<file path="src/rtl/amber128_wb_arbiter.sv">
// Writeback arbiter for the 128-bit data regfile with a RAW pending-write scoreboard.
// Define AMBER128_WB_FIXED_PRIO_EN for fixed priority (lowest index first) instead of round-robin.
module amber128_wb_arbiter #(
    parameter int NUM_REQ   = 3,
    parameter int XLEN      = 128,
    parameter int REG_COUNT = 32,
    parameter int REG_IDX_W = 5
) (
    input  logic                           clk_i,
    input  logic                           rst_ni,
    input  logic [NUM_REQ-1:0]             wb_valid_i,
    input  logic [NUM_REQ*REG_IDX_W-1:0]   wb_rw_i,
    input  logic [NUM_REQ*XLEN-1:0]        wb_wd_i,
    output logic [NUM_REQ-1:0]             wb_ready_o,
    output logic                           rf_valid_o,
    output logic                           rf_we_o,
    output logic [REG_IDX_W-1:0]           rf_rw_o,
    output logic [XLEN-1:0]                rf_wd_o,
    input  logic                           iss_valid_i,
    input  logic [REG_IDX_W-1:0]           iss_rd_i,
    input  logic                           flush_i,
    output logic [REG_COUNT-1:0]           pend_o
);

    localparam int PTR_W = (NUM_REQ > 1) ? $clog2(NUM_REQ) : 1;

    logic                 w_gnt;
    logic [PTR_W-1:0]     w_win;
    logic [REG_IDX_W-1:0] w_sel_rw;
    logic [XLEN-1:0]      w_sel_wd;
    logic [REG_COUNT-1:0] w_pend_nxt;

    logic                 r_valid;
    logic                 r_we;
    logic [REG_IDX_W-1:0] r_rw;
    logic [XLEN-1:0]      r_wd;
    logic [REG_COUNT-1:0] r_pend;

`ifdef AMBER128_WB_FIXED_PRIO_EN
    always_comb begin
        logic [PTR_W-1:0] v_idx;
        v_idx = '0;
        w_gnt = 1'b0;
        w_win = '0;
        // Descending scan so the lowest valid index is the last to assign.
        for (int i = NUM_REQ - 1; i >= 0; i--) begin
            v_idx = PTR_W'(i);
            if (wb_valid_i[v_idx]) begin
                w_gnt = 1'b1;
                w_win = v_idx;
            end
        end
    end
`else
    logic [PTR_W-1:0] r_rr_ptr;

    always_comb begin
        int               v_t;
        logic [PTR_W-1:0] v_idx;
        v_t   = 0;
        v_idx = '0;
        w_gnt = 1'b0;
        w_win = '0;
        // Descending distance from r_rr_ptr: the nearest valid source wins.
        for (int i = NUM_REQ - 1; i >= 0; i--) begin
            v_t = int'(r_rr_ptr) + i;
            if (v_t >= NUM_REQ) begin
                v_t = v_t - NUM_REQ;
            end
            v_idx = PTR_W'(v_t);
            if (wb_valid_i[v_idx]) begin
                w_gnt = 1'b1;
                w_win = v_idx;
            end
        end
    end

    always_ff @(posedge clk_i or negedge rst_ni) begin
        if (!rst_ni) begin
            r_rr_ptr <= '0;
        end else if (w_gnt) begin
            r_rr_ptr <= (w_win == PTR_W'(NUM_REQ - 1)) ? '0 : w_win + 1'b1;
        end
    end
`endif

    always_comb begin
        wb_ready_o = '0;
        if (w_gnt) begin
            wb_ready_o[w_win] = 1'b1;
        end
    end

    assign w_sel_rw = wb_rw_i[w_win*REG_IDX_W +: REG_IDX_W];
    assign w_sel_wd = wb_wd_i[w_win*XLEN +: XLEN];

    always_ff @(posedge clk_i or negedge rst_ni) begin
        if (!rst_ni) begin
            r_valid <= 1'b0;
            r_we    <= 1'b0;
            r_rw    <= '0;
            r_wd    <= '0;
        end else if (w_gnt) begin
            r_valid <= 1'b1;
            r_we    <= (w_sel_rw != '0);
            r_rw    <= w_sel_rw;
            r_wd    <= w_sel_wd;
        end else begin
            r_valid <= 1'b0;
            r_we    <= 1'b0;
        end
    end

    // Set after clear: a newly issued producer outranks the committing one.
    always_comb begin
        w_pend_nxt = r_pend;
        if (r_valid) begin
            w_pend_nxt[r_rw] = 1'b0;
        end
        if (iss_valid_i) begin
            w_pend_nxt[iss_rd_i] = 1'b1;
        end
        w_pend_nxt[0] = 1'b0;
        if (flush_i) begin
            w_pend_nxt = '0;
        end
    end

    always_ff @(posedge clk_i or negedge rst_ni) begin
        if (!rst_ni) begin
            r_pend <= '0;
        end else begin
            r_pend <= w_pend_nxt;
        end
    end

    assign rf_valid_o = r_valid;
    assign rf_we_o    = r_we;
    assign rf_rw_o    = r_rw;
    assign rf_wd_o    = r_wd;
    assign pend_o     = r_pend;

endmodule
</file>
<file path="config.mk">
export PLATFORM = asap7
export DESIGN_NAME = amber128_wb_arbiter
export DESIGN_NICKNAME = d
export VERILOG_FILES = /design/src/rtl/amber128_wb_arbiter.sv
export SDC_FILE = /design/constraint.sdc
export NUM_CORES = 1
export LEC_CHECK = 0
export ABC_AREA = 1
export BUFFER_PORTS_ARGS = -buffer_cell BUFx4_ASAP7_75t_R
export CAP_MARGIN = 30
export CORE_ASPECT_RATIO = 0.9
export CORE_MARGIN = 1.2
export CORE_UTILIZATION = 35
export CORNER = BC
export CTS_BUF_LIST = BUFx8_ASAP7_75t_R
export CTS_CLUSTER_SIZE = 10
export DETAILED_ROUTE_END_ITERATION = 16
export PLACE_DENSITY = 0.72
export SYNTH_ARGS = -nofsm -noshare
export SYNTH_HDL_FRONTEND = slang
export SYNTH_SLANG_ARGS = --single-unit
</file>
<file path="constraint.sdc">
# times in ps, capacitances in fF
create_clock -name clk_i -period 385 [get_ports clk_i]
set_clock_uncertainty 5 [all_clocks]
set_input_delay 0 -clock clk_i [delete_from_list [all_inputs] [get_ports clk_i]]
set_output_delay 0 -clock clk_i [all_outputs]
set_load 2 [all_outputs]
</file>
---- Word level (Yosys, flattened, before mapping) ----
Index checks and enable logic that the tools add are counted.
word-level totals
  register bits ........................... 169
  bits of input ports ..................... 411
  output and inout bits ................... 170
  logic and storage cells ................. 63
operators by class
  $add $sub $neg .......................... 6
  $mul .................................... 1
  $lt $le $gt $ge ......................... 12
  eq/ne operators ......................... 1
  shift-type cells ........................ 2
  mux-type cells .......................... 28
  bitwise logic cells ..................... 3
  reductions and logical operators ........ 4
operators by type and width
  kind                 number
  $shiftx 384x10->128  1
  $mux 32              3
  $and 32x32->32       1
  $not 32->32          1
  $or 32x32->32        1
  $shiftx 15x6->5      1
  $mux 2               7
  $lt 2x3->1 const B   4
  $lt 5x6->1 const B   2
  $mux 1               11
  $demux 1 s5          2
  $ge 5x1->1 const B   2
  $bmux 1 s2           3
  $ge 3x2->1 const B   2
  $sub 2x2->2 const B  3
  $mul 2x3->5 const B  1
  $reduce_bool 5->1    1
  $add 2x1->3 const B  1
  $add 2x2->3 const B  1
  $logic_and 1x1->1    3
  $mux 3               1
  $add 2x1->2 const B  1
  $demux 1 s2          1
  $eq 2x2->1 const B   1
  2 further kinds      2

---- Logic depth before layout (Yosys ltp) ----
Gate-level depths: netlist of run 1.
  depth in word-level cells ............... 13
  depth in mapped cells ................... 12
  depth with buffers taken out ............ 11

---- Worst setup path after synthesis of run 1 ----
Ideal clock, no wire load.
  path kind ............................... register to register
  from .................................... register r_rr_ptr[1]
  to ...................................... register r_wd[94], in the netlist rf_wd_o[94]
  setup time .............................. 15.3 ps
  data arrival time ....................... 222.1 ps
  required time ........................... 364.7 ps
  slack ................................... 142.5 ps
  stages on the path, launching flop included .. 11
  buffers on the path ..................... 3
  period minus slack after synthesis ...... 242.5 ps
  cells stage by stage .................... DFFASRHQNx1 > XOR2x2 > OAI21x1 > NOR2x1 > AOI21x1 > BUFx6f > BUFx3 > BUFx3 > NAND2x1 > AO21x1 > AOI22x1
on the way
  word-level cells in the longest chain between the ends .. 9
  elaborated cells between the ends (all ways) .. 24
  those cells by class .................... 5 x add/sub; 3 x order compare; 1 x shift; 15 x mux
RTL lines
  what                                              RTL line  source
  start: declaration                                55        logic [PTR_W-1:0] r_rr_ptr;
  start signal: assignment                          82        r_rr_ptr <= (w_win == PTR_W'(NUM_REQ - 1)) ? '0 : w_win + 1'b1;
  $add 2x2->3                                       66        v_t = int'(r_rr_ptr) + i;
  $ge 3x2->1 / $sub 2x2->2 (equally long branches)  67, 68
  $mux 2                                            67        if (v_t >= NUM_REQ) begin
  $bmux 1 s2                                        71        if (wb_valid_i[v_idx]) begin
  $mux 1 (implied by the code)                      71
  $mux 2 (3 in a row)                               71
  $shiftx 384x10->128                               95        assign w_sel_wd = wb_wd_i[w_win*XLEN +: XLEN];
  end signal: assignment                            107       r_wd <= w_sel_wd;
  end: declaration                                  36        logic [XLEN-1:0] r_wd;
Several ways; a longest one is shown, not always the timed one. The select of a mux whose other input is x is not followed.
A chain may end at the register's enable or synchronous reset.

---- Worst setup path in the final report of run 1 ----
Ends and elaborated chain as after synthesis.

==> flow_summary.toml, run 1 <==
[grt]
grt_pass1_vias = 16400
track_usage_pct = 11.8
grt_pass1_wl_mm = 8.73
grt_max_degree = 121
gr-total-overflow = 0

[synth]
yosysUniqueCellTypes = 24
synth-xor-area-share_pct = 0.0969
avgSynthCellArea_sq_um = 0.130
synthesis.area_sq_um = 166
synthAdderAreaFrac_pct = 0
synth_comb_area_leader = "compound AO/OA/AOI/OAI gates"
synth_cells = 1271
synthSimpleGateAreaFrac_pct = 18.7
synth_compound_area_share_pct = 32.3
synth_seq_area_share_pct = 38.5
ys_warn_count = 1
synth_area_leaders = "DFFASRHQNx1 38%, NAND2x1 16%, AOI21x1 12%"
synth_top_area_cell = "DFFASRHQNx1"
synth_top_area_share_pct = 38.5
synth-seq-cells = 168

[place]
post_dp_cell_area_sq_um = 231
placedCellCount = 2105
gp_congestion = 0.579
io_buffers = 579
hpwl_mm = 4.16
pre_cts_ws_ps = 93.8

[floorplanning]
start_util_pct = 35.8
core_area_sq_um = 463
ios = 581
die_h_um = 23.0
dieArea_sq_um = 583
dieWidth_um = 25.3
rows = 75

[timing]
hold_violations = 53
setup_violations = 0
whs_ps = -24.9
finalCritPeriodShare_pct = 99.2
tns_ps = 0
fin_ws_ps = 2.99
drv_slew = 0
max_freq_mhz = 2620
period_minus_slack_ps = 382
worst_slew_pin_slew_ps = 189
slew_headroom_pct = 40.9

[route]
ant_nets = 0
first_pass_iters = 4
vias = 19800
viasPerCell = 6.43
route.detailed.drc = 0
wl_m2_mm = 2.01
wl_m4_um = 969
drt-total-wl_mm = 6.87
drtIter0Drc = 175
wl_per_cell_um = 2.23
wl_m3_mm = 3.37

[finish]
antenna_cells = 0
final_nets = 3330
fin_cells = 3082
num-fill-cells = 1766
fin_area_sq_um = 306
area_growth_pct = 84.7
drive_gt1_share_pct = 54.6

[critical_path]
worst_ep_arrival_time_ps = 415
path_cells = "XOR2x2 -> OAI21x1 -> NOR2x1 -> AOI21x1 -> BUFx24 -> BUFx8 -> NAND2x1 -> AO21x1 -> BUFx2 -> AOI22x1 -> BUFx2 -> BUFx2"
startpoint = "r_rr_ptr[1]"
path_delay_family = "buffers and inverters"
worstReg2RegStart = "r_rr_ptr[1]"
crit_top_cell = "BUFx2"
cp_max_fo = 55
path_class = "reg2reg"
slowest_stage = "DFFASRHQNx1"
critPathMaxStageDelay_ps = 57
crit_buf_inv = 5
worstSetupStartpointType = "flip-flop"
crit_path_end_kind = "flip-flop"
required_ps = 418

[worst_hold_path]
hold_path_class = "in2reg"
min_from = "wb_wd_i[154]"

[clocking]
clock_tree.root_cell = "BUFx8"
clkTransAtPathRegs_ps = 16
h-tree-depth = 4
numCtsBuffers = 17
clock_path_buffers = 2
clock-sinks = 168
cts-resized-gates = 0
insertion_delay_ps = 53
cts_tree = "done"

[power_and_ir_drop]
p_total_mw = 6.93
ir_drop_mv = 11.1
power_per_cell_area_nw_per_um2 = 22700
leakage_nw = 173

[run]
max-cap-violations = 0

[outcome]
failed_checks = "negative hold slack"
outcome = "complete, but fails checks"
-- flip-flops by register name, summed over array words and instances, names as in the netlist --
register and count:
pend_o 31, r_rr_ptr 2, rf_rw_o 5, rf_valid_o 1, rf_wd_o 128, rf_we_o 1
-- synth_stat cells (all sizes together) --
cell / count
AOI21: 168
NAND3: 2
TIEHI: 1
NOR3: 2
DFFASRHQN: 168
AND3: 25
INV: 185
NAND2: 303
AND2: 5
NOR2: 13
XOR2: 1
OAI21: 4
AOI22: 128
OAI22: 1
AO21: 165
OA21: 1
OR4: 1
BUF: 97
TIELO: 1
-- area by class of cell --
type | count | area (sq um) | area share, %
Inverter | 185 | 8.15 | 2.66
Timing Repair Buffer | 1559 | 132 | 43.3
Tie cell | 169 | 7.39 | 2.42
Clock inverter | 15 | 2.25 | 0.734
Sequential cell | 168 | 63.7 | 20.8
Clock buffer | 17 | 2.97 | 0.972
Tap cell | 150 | 4.37 | 1.43
Multi-Input combinational cell | 819 | 84.7 | 27.7
-- timing repair --
item                                    4_1_cts  5_1_grt
setup buffers                                 0        0
endpoints found under the setup margin        0       34
hold buffers                                428      515
endpoints found under the hold margin       247      259
-- tightest hold or removal path: stages --
cell and delay, ps:
BUFx4 16, NAND2x1 8, AO21x1 14, AOI22x1 7
-- final timing paths --
path | endpoint | slack (ps) | cells past startpoint
min in group asynchronous | rf_wd_o[65] | 7 | 5
worst min-delay path | rf_wd_o[26] | -25 | 4
worst max register to register | rf_wd_o[94] | 3 | 12
max in group asynchronous | pend_o[27] | 274 | 6
worst min register to register | rf_wd_o[26] | 39 | 1
worst max-delay path | rf_wd_o[94] | 3 | 12
-- layout by cell type (no fill, tap or decap), types with 3 or more instances in the layout --
cell | Yosys | layout
INVx1 | 183 | 183
BUFx6f | 1 | 10
AO21x1 | 165 | 165
AOI22x1 | 128 | 128
INVx5 | 0 | 6
BUFx4 | 0 | 579
DFFASRHQNx1 | 168 | 168
BUFx3 | 16 | 24
AND3x1 | 25 | 24
NAND2x1 | 303 | 303
CKINVDCx5p33 | 0 | 3
BUFx2 | 71 | 943
TIEHIx1 | 1 | 168
INVx2 | 1 | 4
AND2x2 | 5 | 5
BUFx8 | 0 | 18
NOR2x1 | 13 | 13
OAI21x1 | 4 | 4
AOI21x1 | 168 | 168
-- cells by family (layout without fill, tap and decap cells) --
kind of cell | after synthesis | count (layout)
compound gates | 467 | 467
simple gates | 351 | 351
buf+inv | 282 | 1776
flops | 168 | 168
other cells | 2 | 169
xor+xnor | 1 | 1
-- metal layers --
metal / share of wire [%] / GRT usage, % / vias to the layer above
M1: - / - / 7294
M4: 14 / 5.84 / 425
M6: 0 / 0 / 0
M2: 29 / 24.1 / 10300
M7: 0 / 0 / -
M5: 7.6 / 6.45 / 4
M3: 49 / 22.0 / 1755
-- power by group --
group	switching, mW	internal [mW]
logic	2.42	2.69
registers	0.246	1.06
clock network	0.292	0.228
total	2.95	3.98
-- through the flow --
step	hold WS, ps	util, %
2_1_floorplan	-21.9	-
3_3_place_gp	16.2	50.0
3_5_place_dp	16.5	50.0
4_1_cts	-41.3	57.9
5_1_grt	-29.3	66.1
6_report	-24.9	66.1
(Power assumes the default switching activity.)
==> run 2: changes to the inputs <==
--- a/config.mk
+++ b/config.mk
@@ -15,7 +15,9 @@
 export CTS_BUF_LIST = BUFx8_ASAP7_75t_R
 export CTS_CLUSTER_SIZE = 10
 export DETAILED_ROUTE_END_ITERATION = 16
-export PLACE_DENSITY = 0.72
+export PLACE_DENSITY = 0.74
+export REMOVE_ABC_BUFFERS = 1
+export SKIP_CTS_REPAIR_TIMING = 1
 export SYNTH_ARGS = -nofsm -noshare
 export SYNTH_HDL_FRONTEND = slang
 export SYNTH_SLANG_ARGS = --single-unit
==> constraint.sdc (replaced) <==
# times in ps, capacitances in fF
create_clock -name clk_i -period 330 [get_ports clk_i]
set_clock_uncertainty 5 [all_clocks]
set_input_delay 0 -clock clk_i [delete_from_list [all_inputs] [get_ports clk_i]]
set_output_delay 0 -clock clk_i [all_outputs]
set_load 2 [all_outputs]
==> run 2 against run 1 <==
  * Critical path type unchanged
  * Largest power group unchanged
  * Critical endpoint is now rf_wd_o[36]
  * Cell area shrank 12%
  * Sequential share of layout area grew 2.9 points
  * The flow finishes with violations (negative hold slack, max-slew violations)
  * Sequential cell count is the same
==> flow_summary.toml, run 2 (same netlist as run 1, synthesis figures left out) <==
[outcome]
outcome = "complete, but fails checks"
failed_checks = "negative hold slack, max-slew violations"

[floorplanning]
die_h_um = 23.0
start_util_pct = 35.8
dieArea_sq_um = 583
core_area_sq_um = 463
ios = 581
dieWidth_um = 25.3
rows = 75

[critical_path]
reg2reg_to = "rf_wd_o[36]"
r2r_slack_ps = 16
cp_max_fo = 44
critPathMaxStageDelay_ps = 58
crit_path_end_kind = "flip-flop"
worst_ep_arrival_time_ps = 347
slowest_stage = "DFFASRHQNx1"
required_ps = 363
worstReg2RegStart = "r_rr_ptr[1]"
worstSetupStartpointType = "flip-flop"
path_cells = "XOR2x2 -> OAI21x1 -> NOR2x1 -> AOI21x1 -> BUFx6f -> BUFx6f -> NAND2x1 -> AO21x1 -> AOI22x1 -> BUFx2"
r2r_cells = 10
crit_top_cell = "BUFx6f"
path_class = "reg2reg"

[timing]
whs_ps = -46.6
slew_headroom_pct = -0.863
hold_violations = 192
drv_slew = 13
finalCritPeriodShare_pct = 95.3
setup_violations = 0
fin_ws_ps = 15.6
rsz0062_at_grt = "no"
period_minus_slack_ps = 314
tns_ps = 0
worst_slew_pin_slew_ps = 323
max_freq_mhz = 3180

[finish]
fin_cells = 2572
num-fill-cells = 2166
seqCellArea_sq_um = 63.7
drive_gt1_share_pct = 45.0
final_nets = 2820
final_common_cell = "BUFx4"
antenna_cells = 0
multi_input_area_sq_um = 84.7
area_growth_pct = 61.9
largest_reg_flops = 128
final_cell_mix = "579 x BUFx4, 430 x BUFx2, 303 x NAND2x1"
fin_area_sq_um = 268

[clocking]
numCtsBuffers = 17
cts_tree = "done"
clock-sinks = 168
insertion_delay_ps = 52
clock_tree.root_cell = "BUFx8"
clock_path_buffers = 2
h-tree-depth = 4
clkTransAtPathRegs_ps = 15

[power_and_ir_drop]
ir_drop_mv = 6.98
leakage_nw = 148
power_per_cell_area_nw_per_um2 = 26200
p_total_mw = 7.01

[route]
wl_per_cell_um = 2.25
viasPerCell = 6.52
drt-total-wl_mm = 5.78
route.detailed.drc = 0
drtIter0Drc = 242
first_pass_iters = 4
ant_nets = 0
vias = 16800

[grt]
grt_max_degree = 81
track_usage_pct = 11.0
grt_pass1_vias = 14200
gr-total-overflow = 0
grt_pass1_wl_mm = 8.03

[place]
pre_cts_ws_ps = 50.3
io_buffers = 579
hpwl_mm = 4.27
gp_congestion = 0.607
placedCellCount = 2110
post_dp_cell_area_sq_um = 232

[worst_hold_path]
hold_path_class = "in2async"

[run]
max-cap-violations = 0
[run 2: cell count changes in the layout (fill, tap and decap cells not counted), sizes merged]
cell	change
CKINVDC	-3
BUF	-507
[run 2: critical path, delay by kind of cell (launching register included)]
kind                      cells  cell delay (ps)
and+or+nand+nor               2               29
buffers and inverters         3               64
AOI/OAI and AO/OA             4               72
DFF                           1               58
xor gates and xnor gates      1               31
[run 2: worst max path at each step]
stage	from	cells after the start	slack (ps)	to
floorplan	wb_valid_i[2]	6	-825	r_rr_ptr[0]
global placement	r_rr_ptr[1]	9	53	rf_wd_o[73]
detailed placement	r_rr_ptr[1]	9	50	rf_wd_o[31]
CTS	r_rr_ptr[1]	9	17	wb_ready_o[2]
global route	r_rr_ptr[1]	9	4	wb_ready_o[2]
finish	r_rr_ptr[1]	10	16	rf_wd_o[36]
[run 2: final cells by class]
class	count	share of cell area, %
clock buffer	20	1.31
clock inverter	12	0.413
inverter	185	3.04
multi-input combinational	819	31.6
sequential	168	23.8
tap	150	1.63
tie	169	2.76
timing repair buffer	1049	35.5
[run 2: power by group]
| group | total, mW | leakage [nW] | internal, mW | switching (mW) |
|---|---|---|---|---|
| clock network | 0.600 | 3.66 | 0.291 | 0.310 |
| registers | 1.51 | 19.2 | 1.24 | 0.274 |
| logic | 4.90 | 125 | 2.42 | 2.48 |
| total | 7.01 | 148 | 3.95 | 3.07 |
[run 2: layer usage]
layer | track usage (%) | routed length (um)
M3 | 18.7 | 2570
M6 | 0 | 0
M5 | 6.73 | 499
M4 | 7.81 | 921
M2 | 22.2 | 1780
M7 | 0 | 0
[run 2: per-stage QoR]
stage / hold slack (ps) / utilization (%)
CTS: -44.4 / 51.2
global placement: 16.2 / 50.2
detailed placement: 16.5 / 50.2
global route: -42.0 / 57.9
finish: -46.6 / 57.9
floorplan: -21.9 / -
==> run 3: changes to the inputs <==
--- a/config.mk
+++ b/config.mk
@@ -5,9 +5,9 @@
 export SDC_FILE = /design/constraint.sdc
 export NUM_CORES = 1
 export LEC_CHECK = 0
-export ABC_AREA = 1
+export ABC_AREA = 0
 export BUFFER_PORTS_ARGS = -buffer_cell BUFx4_ASAP7_75t_R
-export CAP_MARGIN = 30
+export CAP_MARGIN = 20
 export CORE_ASPECT_RATIO = 0.9
 export CORE_MARGIN = 1.2
 export CORE_UTILIZATION = 35
@@ -15,7 +15,7 @@
 export CTS_BUF_LIST = BUFx8_ASAP7_75t_R
 export CTS_CLUSTER_SIZE = 10
 export DETAILED_ROUTE_END_ITERATION = 16
-export PLACE_DENSITY = 0.74
+export PLACE_DENSITY = 0.75
 export REMOVE_ABC_BUFFERS = 1
 export SKIP_CTS_REPAIR_TIMING = 1
 export SYNTH_ARGS = -nofsm -noshare
==> run 3 against run 2 <==
  * The run ends with max-slew violations, negative setup slack unresolved
  * Largest cell class unchanged
  * Wire length fell by 2.4%
  * Global-route usage is 0.38 points higher
  * Combinational power decreased by 72%
  * Register-to-register slack lost 97 ps
==> flow_summary.toml, run 3 <==
[place]
io_buffers = 579
hpwl_mm = 4.13
gp_congestion = 0.607
pre_cts_ws_ps = 66.4
post_dp_cell_area_sq_um = 221
placedCellCount = 2060

[clocking]
insertion_delay_ps = 52
h-tree-depth = 4
clock_tree.root_cell = "BUFx8"
clkTransAtPathRegs_ps = 14
numCtsBuffers = 17
clock_path_buffers = 2
clock-sinks = 168
cts_tree = "done"

[synth]
ys_async_sr_fraction_pct = 100
synthesis.area_sq_um = 156
synth_top_area_share_pct = 40.9
synth_top_area_cell = "DFFASRHQNx1"
synth-seq-cells = 168
synth_area_leaders = "DFFASRHQNx1 41%, AND2x2 15%, OA211x2 9.6%"
synth_top_cells_by_count = "269 x AND2x2, 177 x INVx1, 168 x DFFASRHQNx1"
synth_seq_area_share_pct = 40.9
yosysUniqueCellTypes = 25
ys.flop_type = "DFFASRHQNx1"
synth_cells = 1239
ys_warn_count = 1
avgSynthCellArea_sq_um = 0.126
synth.most_common_cell = "AND2x2"

[finish]
multi_input_area_sq_um = 75.6
final_nets = 2638
area_growth_pct = 58.3
num-fill-cells = 2102
final_cell_mix = "579 x BUFx4, 294 x BUFx2, 269 x AND2x2"
drive_gt1_share_pct = 63.3
largest_reg_flops = 128
seqCellArea_sq_um = 63.7
final_util_pct = 56.4
antenna_cells = 0
final_common_cell = "BUFx4"
fin_cells = 2386
fin_area_sq_um = 246

[floorplanning]
core_area_sq_um = 436
rows = 73
ios = 581
dieWidth_um = 24.6
die_h_um = 22.4
start_util_pct = 35.7
dieArea_sq_um = 552

[critical_path]
slowest_stage = "OA211x2"
cp_max_fo = 133
critPathMaxStageDelay_ps = 90
crit_top_cell = "AO21x2"
path_class = "reg2reg"
r2r_cells = 6
crit_buf_inv = 2
required_ps = 371
worstReg2RegStart = "r_rr_ptr[1]"
reg2reg_to = "rf_wd_o[53]"
crit_path_end_kind = "flip-flop"
path_cells = "INVx1 -> OR3x1 -> AO21x2 -> BUFx24 -> OA211x2 -> AO21x2"
r2r_slack_ps = -82
worst_ep_arrival_time_ps = 452
path_delay_family = "compound AO/OA/AOI/OAI gates"
worstSetupStartpointType = "flip-flop"

[route]
ant_nets = 0
viasPerCell = 6.77
drt-total-wl_mm = 5.64
drtIter0Drc = 330
route.detailed.drc = 0
wl_per_cell_um = 2.36
first_pass_iters = 4
vias = 16100

[outcome]
failed_checks = "max-slew violations, negative setup slack"
outcome = "complete, but fails checks"

[grt]
grt_pass1_wl_mm = 7.90
grt_pass1_vias = 13800
grt_max_degree = 135
track_usage_pct = 11.4
gr-total-overflow = 0

[power_and_ir_drop]
ir_drop_mv = 3.31
power_per_cell_area_nw_per_um2 = 11300
leakage_nw = 149

[timing]
max_freq_mhz = 2430
period_minus_slack_ps = 412
fin_ws_ps = -81.7
worst_slew_pin_slew_ps = 500
finalCritPeriodShare_pct = 125
setup_violations = 89
drv_slew = 88
rsz0062_at_grt = "no"
slew_headroom_pct = -56.2
tns_ps = -4839
hold_violations = 0

[worst_hold_path]
hold_path_class = "in2reg"
hold_depth = 5
min_from = "wb_valid_i[1]"
hold_path_end = "r_rr_ptr[1]"

[run]
max-cap-violations = 0
run 3: changes by cell type after synthesis, moves of 10 or more:
cell     before  now
OA21x2        1   32
NOR2x1       13   30
BUFx3        16    5
AOI22x1     128    0
AO21x2        0   53
AO21x1      165  113
NAND2x1     303    0
AND3x1       25   14
AND2x2        5  269
OR3x1         0  143
OA211x2       0  128
AOI21x1     168    3
BUFx6f        1   11
run 3: worst max-delay path by stage:
| stage | from | slack, ps | cells past startpoint | end |
|---|---|---|---|---|
| finish | r_rr_ptr[1] | -82 | 6 | rf_wd_o[53] |
| global route | r_rr_ptr[1] | 23 | 7 | rf_wd_o[23] |
| CTS | r_rr_ptr[0] | 65 | 7 | rf_wd_o[41] |
| detailed placement | r_rr_ptr[0] | 66 | 7 | rf_wd_o[41] |
| global placement | r_rr_ptr[0] | 70 | 8 | rf_wd_o[80] |
| floorplan | wb_valid_i[1] | -354 | 5 | rf_wd_o[41] |
run 3: area by class of cell:
cell class                 instances  area share, %
clock buffer                      17           1.21
clock inverter                    15          0.497
inverter                         179           3.23
multi-input combinational        799           30.7
sequential                       168           25.9
tap                              146           1.73
tie                              169           3.00
timing repair buffer             893           33.8
run 3: cells by family after synthesis:
group	after synthesis	share of synthesized area, %
and+or+nand+nor	463	26.1
other	2	0.0562
DFF	168	40.9
AOI/OAI and AO/OA	336	22.5
buffers and inverters	270	10.5
run 3: worst min-delay path, stage by stage:
cell and delay (ps):
BUFx4 17, INVx1 6, AO221x2 20, INVx5 10, AO21x1 15
run 3: through the flow:
stage	hold WS, ps	power, mW
after floorplan	-21.9	1.64
after global placement	22.1	2.12
after detailed placement	22.7	2.13
after CTS	-34.9	2.69
after global routing	0.0728	2.86
final	2.39	2.78
run 3: routing by layer:
metal | share of wire [%] | wire length, um | GRT usage, %
M2 | 31 | 1750 | 23.0
M3 | 44 | 2470 | 19.5
M4 | 17 | 967 | 8.16
M5 | 8.1 | 454 | 6.60
M6 | 0 | 0 | 0
M7 | 0 | 0 | 0
run 3: where the power goes:
part	switching [mW]	internal (mW)	leakage, nW
sequential	0.0440	0.785	19.3
clock	0.308	0.258	3.47
combinational	0.552	0.828	126
total	0.904	1.87	149
